[src/rtl/serial_add_pkg.sv]
// Shared types and constants for the bit-serial add/subtract controller.
package serial_add_pkg;

    // Controller sequencing states.
    typedef enum logic [1:0] {
        IDLE = 2'd0,
        RUN  = 2'd1,
        DONE = 2'd2
    } state_t;

    // Operation select encoding for op_sub.
    localparam logic OP_ADD = 1'b0;
    localparam logic OP_SUB = 1'b1;

endpackage

[src/rtl/bit_add_cell.sv]
// One-bit combinational full adder; the only arithmetic in the controller.
module bit_add_cell (
    input  logic a,
    input  logic b,
    input  logic cin,
    output logic s,
    output logic c
);

    // Sum and majority carry.
    assign s = a ^ b ^ cin;
    assign c = (a & b) | (a & cin) | (b & cin);

endmodule

[src/rtl/serial_add_ctrl.sv]
// Bit-serial add/subtract controller: time-shares one full-adder cell over
// WIDTH-bit operands, LSB first, one bit per clock.
//
// Handshakes: a transfer happens on a rising edge where valid && ready are both
// high. in_ready and out_valid depend on the state register only, so neither
// in_valid nor out_ready has a combinational path to any output. The producer
// holds operands only in the handshake cycle; the result stays on sum/cout/ovf
// with out_valid high until the consumer raises out_ready.
module serial_add_ctrl
    import serial_add_pkg::*;
#(
    parameter int WIDTH = 8
) (
    input  logic             clk,
    input  logic             rst_n,
    input  logic             in_valid,
    output logic             in_ready,
    input  logic             op_sub,
    input  logic [WIDTH-1:0] a,
    input  logic [WIDTH-1:0] b,
    output logic             out_valid,
    input  logic             out_ready,
    output logic [WIDTH-1:0] sum,
    output logic             cout,
    output logic             ovf,
    output logic             busy,
    output state_t           dbg_state
);

    localparam int            CW   = (WIDTH > 1) ? $clog2(WIDTH) : 1;
    localparam logic [CW-1:0] LAST = CW'(WIDTH - 1);

    state_t            state;
    state_t            next_state;
    logic [CW-1:0]     cnt;
    logic [WIDTH-1:0]  a_sr;
    logic [WIDTH-1:0]  b_sr;
    // Partial sum bits 0..WIDTH-2; the MSB comes straight from the cell on
    // the last cycle, so the staging register is one bit narrower.
    logic [WIDTH-2:0]  sum_sr;
    logic [WIDTH-1:0]  sum_next;
    logic              carry;
    logic              cell_s;
    logic              cell_c;
    logic [WIDTH-1:0]  sum_q;
    logic              cout_q;
    logic              ovf_q;
    logic              last_bit;

    bit_add_cell u_cell (
        .a   (a_sr[0]),
        .b   (b_sr[0]),
        .cin (carry),
        .s   (cell_s),
        .c   (cell_c)
    );

    assign sum_next = {cell_s, sum_sr};
    assign last_bit = (cnt == LAST);

    // State register.
    always_ff @(posedge clk or negedge rst_n) begin
        if (!rst_n) begin
            state <= IDLE;
        end else begin
            state <= next_state;
        end
    end

    // Next-state decode.
    always_comb begin
        next_state = state;
        unique case (state)
            IDLE:    if (in_valid) next_state = RUN;
            RUN:     if (last_bit) next_state = DONE;
            DONE:    if (out_ready) next_state = IDLE;
            default: next_state = IDLE;
        endcase
    end

    // Operand load, per-bit shifting and result capture on the last bit.
    always_ff @(posedge clk or negedge rst_n) begin
        if (!rst_n) begin
            cnt    <= '0;
            a_sr   <= '0;
            b_sr   <= '0;
            sum_sr <= '0;
            carry  <= 1'b0;
            sum_q  <= '0;
            cout_q <= 1'b0;
            ovf_q  <= 1'b0;
        end else begin
            unique case (state)
                IDLE: begin
                    if (in_valid) begin
                        // Subtract is a + ~b + 1: invert B and seed the carry.
                        a_sr   <= a;
                        b_sr   <= (op_sub == OP_SUB) ? ~b : b;
                        carry  <= (op_sub == OP_SUB);
                        sum_sr <= '0;
                        cnt    <= '0;
                    end
                end
                RUN: begin
                    a_sr   <= a_sr >> 1;
                    b_sr   <= b_sr >> 1;
                    sum_sr <= sum_next[WIDTH-1:1];
                    carry  <= cell_c;
                    if (last_bit) begin
                        // carry still holds the carry into the MSB here.
                        sum_q  <= sum_next;
                        cout_q <= cell_c;
                        ovf_q  <= carry ^ cell_c;
                    end else begin
                        cnt <= cnt + CW'(1);
                    end
                end
                default: ;
            endcase
        end
    end

    assign in_ready  = (state == IDLE);
    assign out_valid = (state == DONE);
    assign busy      = (state == RUN);
    assign sum       = sum_q;
    assign cout      = cout_q;
    assign ovf       = ovf_q;
    assign dbg_state = state;

endmodule

[config.mk]
export PLATFORM = ihp-sg13g2
export DESIGN_NAME = serial_add_ctrl
export DESIGN_NICKNAME = d
export VERILOG_FILES = /design/src/rtl/serial_add_pkg.sv /design/src/rtl/bit_add_cell.sv /design/src/rtl/serial_add_ctrl.sv
export SDC_FILE = /design/constraint.sdc
export NUM_CORES = 1
export LEC_CHECK = 0
export ABC_AREA = 1
export BUFFER_PORTS_ARGS = -buffer_cell sg13g2_buf_2
export CAP_MARGIN = 20
export CORE_MARGIN = 30
export CORE_UTILIZATION = 59
export DETAILED_ROUTE_END_ITERATION = 7
export PLACE_DENSITY = 0.86
export SLEW_MARGIN = 20
export SYNTH_ARGS = -nofsm -noshare
export SYNTH_HDL_FRONTEND = slang
export SYNTH_SLANG_ARGS = --single-unit
[constraint.sdc]
create_clock -name clk -period 1.45 [get_ports clk]
set_input_delay 0.0725 -clock clk [delete_from_list [all_inputs] [get_ports clk]]
set_output_delay 0.0725 -clock clk [all_outputs]
set_load 0.05 [all_outputs]
==> tab_implementation.tex, run 1 <==
\begin{tabular}{lr}
\hline
Metric & Value \\
\hline
\multicolumn{2}{l}{\textbf{Detailed routing}} \\
\quad Routed Wire Length & 6390 um \\
\quad Length of the first detailed-routing pass in iterations & 4 \\
\quad Avg WL per Cell & between 20 and 25 um \\
\quad Average vias per placed instance & 5.69 \\
\quad Detailed-route via count & between 1500 and 2000 \\
\quad Drc violations & 0 \\
\quad Number of nets still failing antenna checks after routing & 0 \\
\quad Number of DRC markers in iteration 0 & 58 \\
\multicolumn{2}{l}{\textbf{Setup path}} \\
\quad Type of the setup path with the least slack & flop to flop \\
\quad Data required time of the worst path & approximately 1.6 ns \\
\quad Kind of launch point of the worst setup path & flop \\
\quad Worst Path Max Fanout & 8 \\
\quad CP Capture Type & flop \\
\quad Crit path arrival time & roughly 1.1 ns \\
\multicolumn{2}{l}{\textbf{Finish}} \\
\quad Number of fill cells & between 200 and 300 \\
\quad Post-Route Utilization & 71.7\% \\
\quad Final-stage net count & between 200 and 300 \\
\quad Area growth syn-to-layout & 15.0\% \\
\quad N\_diodes & 0 \\
\quad Ratio of cells with drive above 1 in the final layout & 18.2\% \\
\multicolumn{2}{l}{\textbf{Yosys}} \\
\quad Number of warnings reported in the yosys synthesis log & 1 \\
\quad Count of distinct cell types in the synthesized netlist & 18 \\
\quad Sequential cell area fraction in the yosys report & approximately 57\% \\
\quad Synth Cell Area & roughly 3400 um\^{}2 \\
\quad Synth Instances & roughly 220 \\
\quad Total nets after synthesis & approximately 240 \\
\quad Avg Cell Area, Syn & roughly 16 um\^{}2 \\
\quad Number of synthesized register bits & 39 \\
\multicolumn{2}{l}{\textbf{Clock network}} \\
\quad Post-CTS Hold Fix Bufs & 0 \\
\quad Clock latency of the later-clocked register in the worst-skew pair & about 0.22 ns \\
\quad TritonCTS clock tree & done \\
\quad Clock sinks & 39 \\
\quad Post-CTS Repair Setup Buffers & 0 \\
\quad CTS Root Buffer Type & buf\_4 \\
\quad Post-cts repair resize count & 0 \\
\quad Clock transition at the registers of the reported paths & approximately 0.040 ns \\
\quad H-tree depth & 3 \\
\quad CTS buffer count & 9 \\
\quad Maximum buffer depth of the clock tree & 2 \\
\multicolumn{2}{l}{\textbf{Floorplanning}} \\
\quad Initial Utilization & between 60\% and 70\% \\
\quad Core area & roughly 5400 um\^{}2 \\
\quad Site Rows & 19 \\
\quad Die width & approximately 140 um \\
\quad Count of inserted tapcells & 0 \\
\quad Num ports & 36 \\
\quad Overall die height & approximately 140 um \\
\quad Die area & 18300 um\^{}2 \\
\multicolumn{2}{l}{\textbf{Global routing}} \\
\quad Metal4 global-route usage & 0\% \\
\quad Pin count of the biggest net entering global routing & 9 \\
\quad Via count of the first global-routing pass & 1577 \\
\quad Busiest grt layer & Metal2 \\
\quad Wire length of the first global-routing pass & about 9900 um \\
\quad Global routing usage on Metal2 & between 10\% and 20\% \\
\quad Remaining global-route overflow & 0 \\
\quad Metal3 usage & 7.46\% \\
\quad GRT Total Usage & around 5.0\% \\
\quad Number of antenna violations at the first check in global routing & 0 \\
\multicolumn{2}{l}{\textbf{Timing}} \\
\quad Max Transition Viols Final & 0 \\
\quad Aggregate negative setup slack & 0 ns \\
\quad Worst clock skew & between 0.002 and 0.0025 ns \\
\quad Final critical-path required period & roughly 1 ns \\
\quad Hold Violations, Final & 0 \\
\quad Worst rel slew slack & about nine tenths \\
\quad \# setup viols final & 0 \\
\quad Fin crit share & 69.1\% \\
\quad Highest achievable clock rate & between 900 and 1000 MHz \\
\quad Setup repair after global routing missed its margin & false \\
\quad Max-fanout violation count & 0 \\
\quad Actual slew at the worst max-slew pin & between 0.2 and 0.3 ns \\
\multicolumn{2}{l}{\textbf{Placement}} \\
\quad Final weighted congestion in routability-driven placement & just under 0.5 \\
\quad Port-buffer cells & 35 \\
\quad Post-detail-place hpwl & 5090 um \\
\multicolumn{2}{l}{\textbf{Hold path}} \\
\quad Tightest Hold Check Type & primary input to flop \\
\multicolumn{2}{l}{\textbf{Flow run}} \\
\quad Maximum capacitance violations & 0 \\
\multicolumn{2}{l}{\textbf{Outcome}} \\
\quad Status & finished clean \\
\multicolumn{2}{l}{\textbf{Power and ir drop}} \\
\quad Power density cells & 1080 nW/um\^{}2 \\
\quad VDD IR-drop max & about 7.8 mV \\
\quad Leakage component of the power & $\sim$0.12 uW \\
\hline
\end{tabular}
-- layout by cell type, fill, tap and decap left out, drive strengths merged, types with 8 or more instances in the layout --
cell type,netlist,final
nand2b,10,10
a21oi,9,9
nand3,10,10
dfrbpq,39,39
buf,9,62
o21ai,26,26
xnor2,8,8
inv,19,20
nor2,14,14
nand2,68,68
-- worst max-delay path, stage by stage (launching register included) --
cell and delay [ns]:
dfrbpq_1 0.24, o21ai_1 0.26, buf_1 0.23, o21ai_1 0.10
nor2_1 0.06
-- worst paths after layout --
kind / cells past startpoint / from / slack (ns) / endpoint
worst max-delay path: 4 / dbg_state[0] / 0.45 / carry
worst min-delay path: 3 / a[7] / 0.03 / a_sr[7]
worst max register to register: 4 / dbg_state[0] / 0.45 / carry
worst min register to register: 2 / sum[1] / 0.29 / sum[1]
max in group asynchronous: 3 / rst_n / 1.00 / a_sr[2]
min in group asynchronous: 1 / rst_n / 0.05 / sum_sr[5]
-- kinds of logic (layout without fill, tap and decap cells) --
kind of cell           after synthesis  in the layout  share of synthesized area, %
AO/OA/AOI/OAI                       35             35                          9.47
XOR/XNOR                             9              9                          3.90
buffers and inverters               28             82                          5.74
flip-flops                          39             39                          57.0
AND/OR/NAND/NOR                    104            104                          23.9
-- synth_stat cells --
library cell / n / area share, %
nand2b_1: 10 / 2.7
dfrbpq_1: 39 / 57
xnor2_1: 8 / 3.5
nand2_2: 2 / 0.65
nand2_1: 66 / 14
inv_2: 2 / 0.43
or2_1: 1 / 0.27
buf_4: 1 / 0.43
nor2b_1: 1 / 0.27
a21oi_1: 9 / 2.4
inv_1: 16 / 2.6
o21ai_1: 26 / 7.0
inv_4: 1 / 0.32
buf_1: 4 / 0.87
buf_2: 4 / 1.1
xor2_1: 1 / 0.43
nor2_1: 14 / 3.0
nand3_1: 10 / 2.7
-- final cells by class --
| class | instances | area, um^2 | area share [%] |
|---|---|---|---|
| clock buffers | 9 | 131 | 3.39 |
| clock inverters | 1 | 5.44 | 0.141 |
| inverters | 19 | 112 | 2.92 |
| multi-input cells | 148 | 1250 | 32.4 |
| flip-flops and latches | 39 | 1910 | 49.5 |
| repair buffers | 53 | 448 | 11.6 |
-- per-layer routing --
layer | up-vias | part of all wire (%) | wire [um]
Metal1 | 815 | - | -
Metal2 | 679 | 55 | 3500
Metal3 | 37 | 42 | 2670
Metal4 | 0 | 3.5 | 223
Metal5 | - | 0 | 0
-- where the power goes --
| group | switching (uW) | internal, uW |
|---|---|---|
| registers | 171 | 2110 |
| clock network | 234 | 229 |
| logic | 941 | 472 |
| total | 1350 | 2810 |
-- metrics by stage --
step / hold slack, ns / setup slack (ns) / power, uW / instance area (um^2) / instances
after floorplan: 0.170 / 0.317 / 3290 / 3350 / 215
after global placement: 0.249 / 0.496 / 3640 / 3720 / 259
after detailed placement: 0.262 / 0.474 / 3710 / 3720 / 259
after CTS: 0.0230 / 0.455 / 4180 / 3860 / 269
after global routing: 0.0158 / 0.376 / 4380 / 3860 / 269
final: 0.0338 / 0.448 / 4160 / 3860 / 269
-- state kept, by name (all words and copies together), names as in the netlist --
name,count
sum,8
cout,1
carry,1
cnt,3
dbg_state,2
ovf,1
a_sr,8
b_sr,8
sum_sr,7
Note: power is estimated with default switching activity, not from simulation.
==> run 2, diff against run 1 <==
- CORE_UTILIZATION: 59 -> 50
- PLACE_DENSITY: 0.86 -> 0.77
- clock period: 1.45 -> 0.8 ns (I/O delays scaled with it)
==> run 2 against run 1 <==
Highest routed layer unchanged. Sequential cell count stayed put. Design area is 18% higher. Critical path depth stayed put. First-iteration DRC count is 110% higher. Count of clock-buffer cells in the layout is 6 higher. The run now ends with setup timing unresolved.
==> tab_implementation.tex, run 2 (synthesis results as in run 1) <==
\begin{tabular}{lr}
\hline
Metric & Value \\
\hline
\multicolumn{2}{l}{\textbf{Outcome}} \\
\quad Status & complete, but fails checks \\
\quad Failing checks & setup timing \\
\multicolumn{2}{l}{\textbf{Power and ir drop}} \\
\quad Net switching share of the total power & 31.1\% (-1.3 points) \\
\quad Clock network fraction of design power & 10.4\% (-0.7 points) \\
\quad Net switching component of the power & 2790 uW (+110\%) \\
\quad Design internal power & 6180 uW (+120\%) \\
\quad Part of the total power dissipated in sequential elements & 46.4\% (-8.5 points) \\
\quad Power density cells & 1980 nW/um\^{}2 (+84\%) \\
\quad VDD IR-drop max & 11.7 mV (+49\%) \\
\quad Leakage component of the power & 0.158 uW (+37\%) \\
\quad Gate power share & 43.2\% (+9.2 points) \\
\multicolumn{2}{l}{\textbf{Timing}} \\
\quad Setup ws final & -0.0365 ns (-0.485 ns) \\
\quad Max Transition Viols Final & 0 (unchanged) \\
\quad Worst rel slew slack & 91.2\% (+1.5 points) \\
\quad Actual slew at the worst max-slew pin & 0.220 ns (-0.0364 ns) \\
\quad Setup repair after global routing missed its margin & true \\
\quad Max-fanout violation count & 0 (unchanged) \\
\quad Highest achievable clock rate & 1200 MHz (+20\%) \\
\quad Final critical-path required period & 0.836 ns (-0.165 ns) \\
\quad Hold Violations, Final & 0 (unchanged) \\
\quad \# setup viols final & 23 (+23) \\
\quad Fin crit share & 105\% (+35 points) \\
\quad Worst clock skew & 0.00442 ns (+0.00195 ns) \\
\multicolumn{2}{l}{\textbf{Finish}} \\
\quad N\_diodes & 0 (unchanged) \\
\quad Most common cell after layout, fill and taps aside & nand2\_1 \\
\quad Final-stage net count & 317 (+8.9\%) \\
\quad Commonest cells after routing, fill and taps aside & 58 x nand2\_1, 40 x buf\_2, 35 x dfrbpq\_1, 27 x buf\_1, 26 x o21ai\_1 \\
\quad Area growth syn-to-layout & 35.3\% \\
\quad Ratio of cells with drive above 1 in the final layout & 31.2\% (+13 points) \\
\quad Post-route design area & 4540 um\^{}2 (+18\%) \\
\multicolumn{2}{l}{\textbf{Global routing}} \\
\quad Remaining global-route overflow & 0 (unchanged) \\
\quad GRT Total Usage & 4.67\% (-0.31 points) \\
\quad Number of antenna violations at the first check in global routing & 0 (unchanged) \\
\quad Wire length of the first global-routing pass & 10300 um (+4.2\%) \\
\quad Via count of the first global-routing pass & 1625 (+3.0\%) \\
\quad Pin count of the biggest net entering global routing & 9 (unchanged) \\
\multicolumn{2}{l}{\textbf{Floorplanning}} \\
\quad Overall die height & 142 um (+4.8\%) \\
\quad Die area & 20100 um\^{}2 (+9.8\%) \\
\quad Count of inserted tapcells & 0 (unchanged) \\
\quad Initial Utilization & 51.8\% (-11 points) \\
\quad Core area & 6480 um\^{}2 (+20\%) \\
\quad Num ports & 36 (unchanged) \\
\quad Site Rows & 21 (+2) \\
\quad Die width & 142 um (+4.8\%) \\
\multicolumn{2}{l}{\textbf{Placement}} \\
\quad Final weighted congestion in routability-driven placement & 0.489 (-0.77\%) \\
\quad Port-buffer cells & 35 (unchanged) \\
\quad Worst setup slack after placement & -0.0259 ns (-0.500 ns) \\
\quad Post-detail-place hpwl & 4900 um (-3.6\%) \\
\quad Placed standard-cell area & 3880 um\^{}2 (+4.4\%) \\
\multicolumn{2}{l}{\textbf{Setup path}} \\
\quad Type of the setup path with the least slack & flop to flop \\
\quad Capture instance of the worst register-to-register path & sum\_sr[3] \\
\quad Number of cells on the worst reg-to-reg path & 4 (unchanged) \\
\quad Crit path arrival time & 0.92 ns (-0.18 ns) \\
\quad Kind of launch point of the worst setup path & flop \\
\quad Crit-path most repeated cell & o21ai\_1 \\
\quad Worst Path Max Fanout & 7 (-1) \\
\quad CP Capture Type & flop \\
\quad Largest stage delay, worst path & 0.21 ns (-0.05 ns) \\
\quad Data required time of the worst path & 0.89 ns (-0.66 ns) \\
\quad Slack of the worst reg-to-reg path & -0.04 ns (-0.48 ns) \\
\quad End point of the critical path & sum\_sr[3] \\
\quad Worst path slowest cell & dfrbpq\_2 \\
\quad FF-to-FF Start & dbg\_state[0] \\
\quad Critical path cell sequence & o21ai\_1 > buf\_1 > nand2\_1 > o21ai\_1 \\
\quad Start point of the critical path & dbg\_state[0] \\
\multicolumn{2}{l}{\textbf{Clock network}} \\
\quad H-tree depth & 3 (unchanged) \\
\quad Clock sinks & 39 (unchanged) \\
\quad Maximum buffer depth of the clock tree & 2 (unchanged) \\
\quad TritonCTS clock tree & done \\
\quad Clock transition at the registers of the reported paths & 0.04 ns (about the same) \\
\quad CTS Root Buffer Type & buf\_4 \\
\quad Clock latency of the later-clocked register in the worst-skew pair & 0.22 ns (about the same) \\
\quad CTS buffer count & 9 (unchanged) \\
\multicolumn{2}{l}{\textbf{Detailed routing}} \\
\quad Detailed-route via count & 1619 (+5.7\%) \\
\quad Average vias per placed instance & 5.38 (-5.5\%) \\
\quad Length of the first detailed-routing pass in iterations & 4 (unchanged) \\
\quad Routed Wire Length & 6900 um (+8.0\%) \\
\quad Drc violations & 0 (unchanged) \\
\quad Routed length on Metal4 & 121 um (-46\%) \\
\quad Metal2 WL & 4130 um (+18\%) \\
\quad Number of DRC markers in iteration 0 & 122 (+110\%) \\
\quad Avg WL per Cell & 22.9 um (-3.5\%) \\
\quad Number of nets still failing antenna checks after routing & 0 (unchanged) \\
\quad Metal3 wire len & 2650 um (-0.79\%) \\
\multicolumn{2}{l}{\textbf{Hold path}} \\
\quad WHS Path Cells & 3 (unchanged) \\
\quad Tightest Hold Check Type & primary input to flop \\
\multicolumn{2}{l}{\textbf{Flow run}} \\
\quad Maximum capacitance violations & 0 (unchanged) \\
\hline
\end{tabular}
[run 2: changes by cell type in the layout (fill, tap and decap cells not counted), moves of 4 or more]
| cell | previous run | this run |
|---|---|---|
| buf_2 | 35 | 40 |
| buf_8 | 0 | 10 |
| nand2_1 | 66 | 58 |
| buf_16 | 0 | 4 |
| nand2_2 | 2 | 10 |
| nor2_2 | 0 | 10 |
| dfrbpq_1 | 39 | 35 |
| buf_1 | 18 | 27 |
| dfrbpq_2 | 0 | 4 |
| nor2_1 | 14 | 4 |
[run 2: critical path: cells and delay by family (launching register included)]
family / cells / cell delay [ns]
flops: 1 / 0.21
simple gates: 1 / 0.11
buf+inv: 1 / 0.20
compound gates: 2 / 0.18
[run 2: what timing repair did]
item                                   4_1_cts  5_1_grt
setup endpoints to repair                   25       41
setup buffers                               10        3
endpoints found under the hold margin        1        0
hold buffers                                 1        0
pin swaps                                    3        9
gates resized for setup                     21       33
[run 2: area by class of cell]
class                           count  area (um^2)
Multi-Input combinational cell    148         1320
Clock inverter                      1         5.44
Inverter                           19          127
Clock buffer                       15          174
Fill cell                         297         1940
Timing Repair Buffer               79          992
Sequential cell                    39         1920
[run 2: metrics by stage]
stage / total power, uW / TNS (ns) / hold WS (ns) / std cells / utilization (%)
6_report: 8980 / -0.386 / 0.0141 / 301 / 70.1
5_1_grt: 9440 / -1.94 / 0.00824 / 301 / 70.1
4_1_cts: 8430 / -0.213 / 0.00130 / 298 / 66.8
3_5_place_dp: 6940 / -0.133 / 0.227 / 271 / 60.0
3_3_place_gp: 6870 / 0 / 0.227 / 271 / 60.0
2_1_floorplan: 6080 / -0.603 / 0.137 / 215 / -
[run 2: power groups by stage]
stage | clock network [uW] | registers, uW | logic [uW]
finish | 934 | 4160 | 3880
global route | 1020 | 4230 | 4200
CTS | 956 | 4140 | 3340
detailed placement | 0 | 4170 | 2770
global placement | 0 | 4150 | 2720
floorplan | 0 | 4450 | 1640
[run 2: routing by layer]
metal | share of wire [%] | GRT usage (%)
Metal3 | 38 | 6.90
Metal2 | 60 | 12.4
Metal5 | 0 | 0
Metal4 | 1.8 | 0
[run 2: how the worst min path moves through the flow]
stage | start | to | slack [ns]
2_1_floorplan | rst_n | a_sr[0] | 0.14
3_3_place_gp | a[7] | a_sr[7] | 0.23
3_5_place_dp | a[7] | a_sr[7] | 0.23
4_1_cts | out_ready | dbg_state[1] | 0.001
5_1_grt | out_ready | dbg_state[1] | 0.008
6_report | out_ready | dbg_state[1] | 0.01
==> run 3, diff against run 2 <==
- GPL_TIMING_DRIVEN: unset -> 0
==> run 3 against run 2 <==
The flow still finishes with violations (setup timing). Count of clock-buffer cells in the layout fell by 1. Setup slack lost 0.12 ns. First-iteration DRC count rose by 89%. Design area increased by 14%. Core utilization rose by 9.9 points. Fmax down 13%. Critical path depth is 3 higher. Sequential share of layout area fell by 5.2 points. Sequential power up 2%. Register-to-register slack got worse by 0.12 ns. Largest cell class unchanged. Highest routed layer is now Metal5.
==> tab_implementation.tex, run 3 (synthesis results as in run 1) <==
\begin{tabular}{lr}
\hline
Metric & Value \\
\hline
\multicolumn{2}{l}{\textbf{Placement}} \\
\quad Worst setup slack after placement & -0.414 ns (-0.388 ns) \\
\quad Port-buffer cells & 34 (-2.9\%) \\
\quad Post-detail-place hpwl & 5160 um (+5.2\%) \\
\quad Final weighted congestion in routability-driven placement & 0.486 (-0.65\%) \\
\quad Post-placement cell count & 265 (-2.2\%) \\
\multicolumn{2}{l}{\textbf{Detailed routing}} \\
\quad Length of the first detailed-routing pass in iterations & 4 (unchanged) \\
\quad Detailed-route via count & 1953 (+21\%) \\
\quad Routed Wire Length & 9600 um (+39\%) \\
\quad Metal2 WL & 4960 um (+20\%) \\
\quad Drc violations & 0 (unchanged) \\
\quad Number of DRC markers in iteration 0 & 231 (+89\%) \\
\quad Number of nets still failing antenna checks after routing & 0 (unchanged) \\
\quad Average vias per placed instance & 6.16 (+15\%) \\
\quad Metal3 wire len & 3590 um (+36\%) \\
\quad Routed length on Metal4 & 1040 um (+760\%) \\
\quad Avg WL per Cell & 30.3 um (+32\%) \\
\multicolumn{2}{l}{\textbf{Timing}} \\
\quad Hold Violations, Final & 0 (unchanged) \\
\quad Actual slew at the worst max-slew pin & 0.263 ns (+0.0424 ns) \\
\quad Final critical-path required period & 0.960 ns (+0.123 ns) \\
\quad Fin crit share & 120\% (+15 points) \\
\quad Worst clock skew & 0.00684 ns (+0.00242 ns) \\
\quad Setup repair after global routing missed its margin & true \\
\quad \# setup viols final & 41 (+78\%) \\
\quad Worst rel slew slack & 89.5\% (-1.7 points) \\
\quad Max-fanout violation count & 0 (unchanged) \\
\quad Max Transition Viols Final & 0 (unchanged) \\
\quad Setup ws final & -0.160 ns (-0.123 ns) \\
\quad Aggregate negative setup slack & -4.00 ns (-3.61 ns) \\
\quad Highest achievable clock rate & 1040 MHz (-13\%) \\
\multicolumn{2}{l}{\textbf{Setup path}} \\
\quad Crit path arrival time & 1.06 ns (+0.14 ns) \\
\quad Kind of launch point of the worst setup path & flop \\
\quad CP Capture Type & flop \\
\quad Number of cells on the worst reg-to-reg path & 7 (+3) \\
\quad Type of the setup path with the least slack & flop to flop \\
\quad Data required time of the worst path & 0.90 ns (about the same) \\
\quad Worst Path Max Fanout & 8 (+1) \\
\multicolumn{2}{l}{\textbf{Clock network}} \\
\quad Maximum buffer depth of the clock tree & 2 (unchanged) \\
\quad TritonCTS clock tree & done \\
\quad Clock latency of the later-clocked register in the worst-skew pair & 0.23 ns (about the same) \\
\quad CTS Root Buffer Type & buf\_4 \\
\quad Clock sinks & 39 (unchanged) \\
\quad CTS buffer count & 9 (unchanged) \\
\quad H-tree depth & 3 (unchanged) \\
\quad Clock transition at the registers of the reported paths & 0.04 ns (about the same) \\
\multicolumn{2}{l}{\textbf{Finish}} \\
\quad Commonest cells after routing, fill and taps aside & 37 x buf\_2, 35 x nand2\_1, 35 x buf\_1, 35 x dfrbpq\_1, 33 x nand2\_2 \\
\quad Area growth syn-to-layout & 54.4\% \\
\quad Ratio of cells with drive above 1 in the final layout & 41.0\% (+9.8 points) \\
\quad Number of fill cells & 222 (-25\%) \\
\quad Final-stage net count & 334 (+5.4\%) \\
\quad Most common cell after layout, fill and taps aside & buf\_2 \\
\quad Layout Cells excl Fill & 317 (+5.3\%) \\
\quad N\_diodes & 0 (unchanged) \\
\multicolumn{2}{l}{\textbf{Global routing}} \\
\quad Remaining global-route overflow & 0 (unchanged) \\
\quad GRT Total Usage & 5.49\% (+0.82 points) \\
\quad Via count of the first global-routing pass & 1724 (+6.1\%) \\
\quad Wire length of the first global-routing pass & 12000 um (+17\%) \\
\quad Pin count of the biggest net entering global routing & 9 (unchanged) \\
\quad Number of antenna violations at the first check in global routing & 0 (unchanged) \\
\multicolumn{2}{l}{\textbf{Power and ir drop}} \\
\quad Power density cells & 2060 nW/um\^{}2 (+3.9\%) \\
\quad Leakage component of the power & 0.140 uW (-11\%) \\
\quad VDD IR-drop max & 20.9 mV (+80\%) \\
\multicolumn{2}{l}{\textbf{Floorplanning}} \\
\quad Num ports & 36 (unchanged) \\
\quad Site Rows & 21 (unchanged) \\
\quad Overall die height & 142 um (unchanged) \\
\quad Core area & 6480 um\^{}2 (unchanged) \\
\quad Initial Utilization & 51.8\% (unchanged) \\
\quad Die width & 142 um (unchanged) \\
\quad Count of inserted tapcells & 0 (unchanged) \\
\quad Die area & 20100 um\^{}2 (unchanged) \\
\multicolumn{2}{l}{\textbf{Outcome}} \\
\quad Failing checks & setup timing \\
\quad Status & complete, but fails checks \\
\multicolumn{2}{l}{\textbf{Flow run}} \\
\quad Maximum capacitance violations & 0 (unchanged) \\
\multicolumn{2}{l}{\textbf{Hold path}} \\
\quad WHS Path Cells & 3 (unchanged) \\
\quad Tightest Hold Check Type & primary input to flop \\
\hline
\end{tabular}
[run 3: final cells by class]
| type | count | area, um^2 | area share [%] |
|---|---|---|---|
| Inverter | 19 | 129 | 2.49 |
| Multi-Input combinational cell | 148 | 1430 | 27.6 |
| Sequential cell | 39 | 1920 | 37.0 |
| Clock inverter | 1 | 5.44 | 0.105 |
| Clock buffer | 14 | 167 | 3.22 |
| Timing Repair Buffer | 87 | 1320 | 25.6 |
| Buffer | 9 | 207 | 3.99 |
[run 3: path summary, 6_finish.rpt]
path | startpoint | slack, ns | to
setup / recovery | dbg_state[1] | -0.16 | a_sr[0]
hold / removal | a[3] | 0.04 | a_sr[3]
setup reg to reg | dbg_state[1] | -0.16 | a_sr[0]
hold reg to reg | sum[7] | 0.30 | sum[7]
max in group asynchronous | rst_n | 0.21 | sum[0]
min in group asynchronous | rst_n | 0.22 | cnt[2]
[run 3: routing by layer]
metal	GRT usage, %	share of wire (%)	up-vias
Metal2	15.3	52	910
Metal5	0	0.11	-
Metal4	0	11	4
Metal1	-	-	907
Metal3	7.57	37	132
[run 3: critical path: stages, from the launching register on]
cell and delay [ns]:
dfrbpq_2 0.20, inv_4 0.04, nand2_2 0.05, buf_1 0.10, buf_1 0.14, buf_4 0.15
o21ai_1 0.08, a21oi_2 0.07
[run 3: power breakdown]
part           total, uW  switching, uW  internal [uW]
Sequential          4230            387           3840
Clock                954            468            486
Combinational       5470           2630           2830
[run 3: what timing repair did]
action	CTS	global route
hold endpoints to repair	1	1
gates resized for setup	66	48
hold buffers	1	1
setup buffers	30	8
pin swaps	9	12
setup endpoints to repair	37	42
[run 3: through the flow]
stage / hold WS (ns) / util [%] / power [uW] / area [um^2]
floorplan: 0.137 / - / 6080 / 3410
global placement: 0.217 / 57.4 / 6730 / 3720
detailed placement: 0.218 / 59.2 / 6930 / 3840
CTS: 0.00142 / 73.8 / 9380 / 4780
global route: 0.0283 / 79.9 / 11100 / 5180
finish: 0.0389 / 79.9 / 10600 / 5180
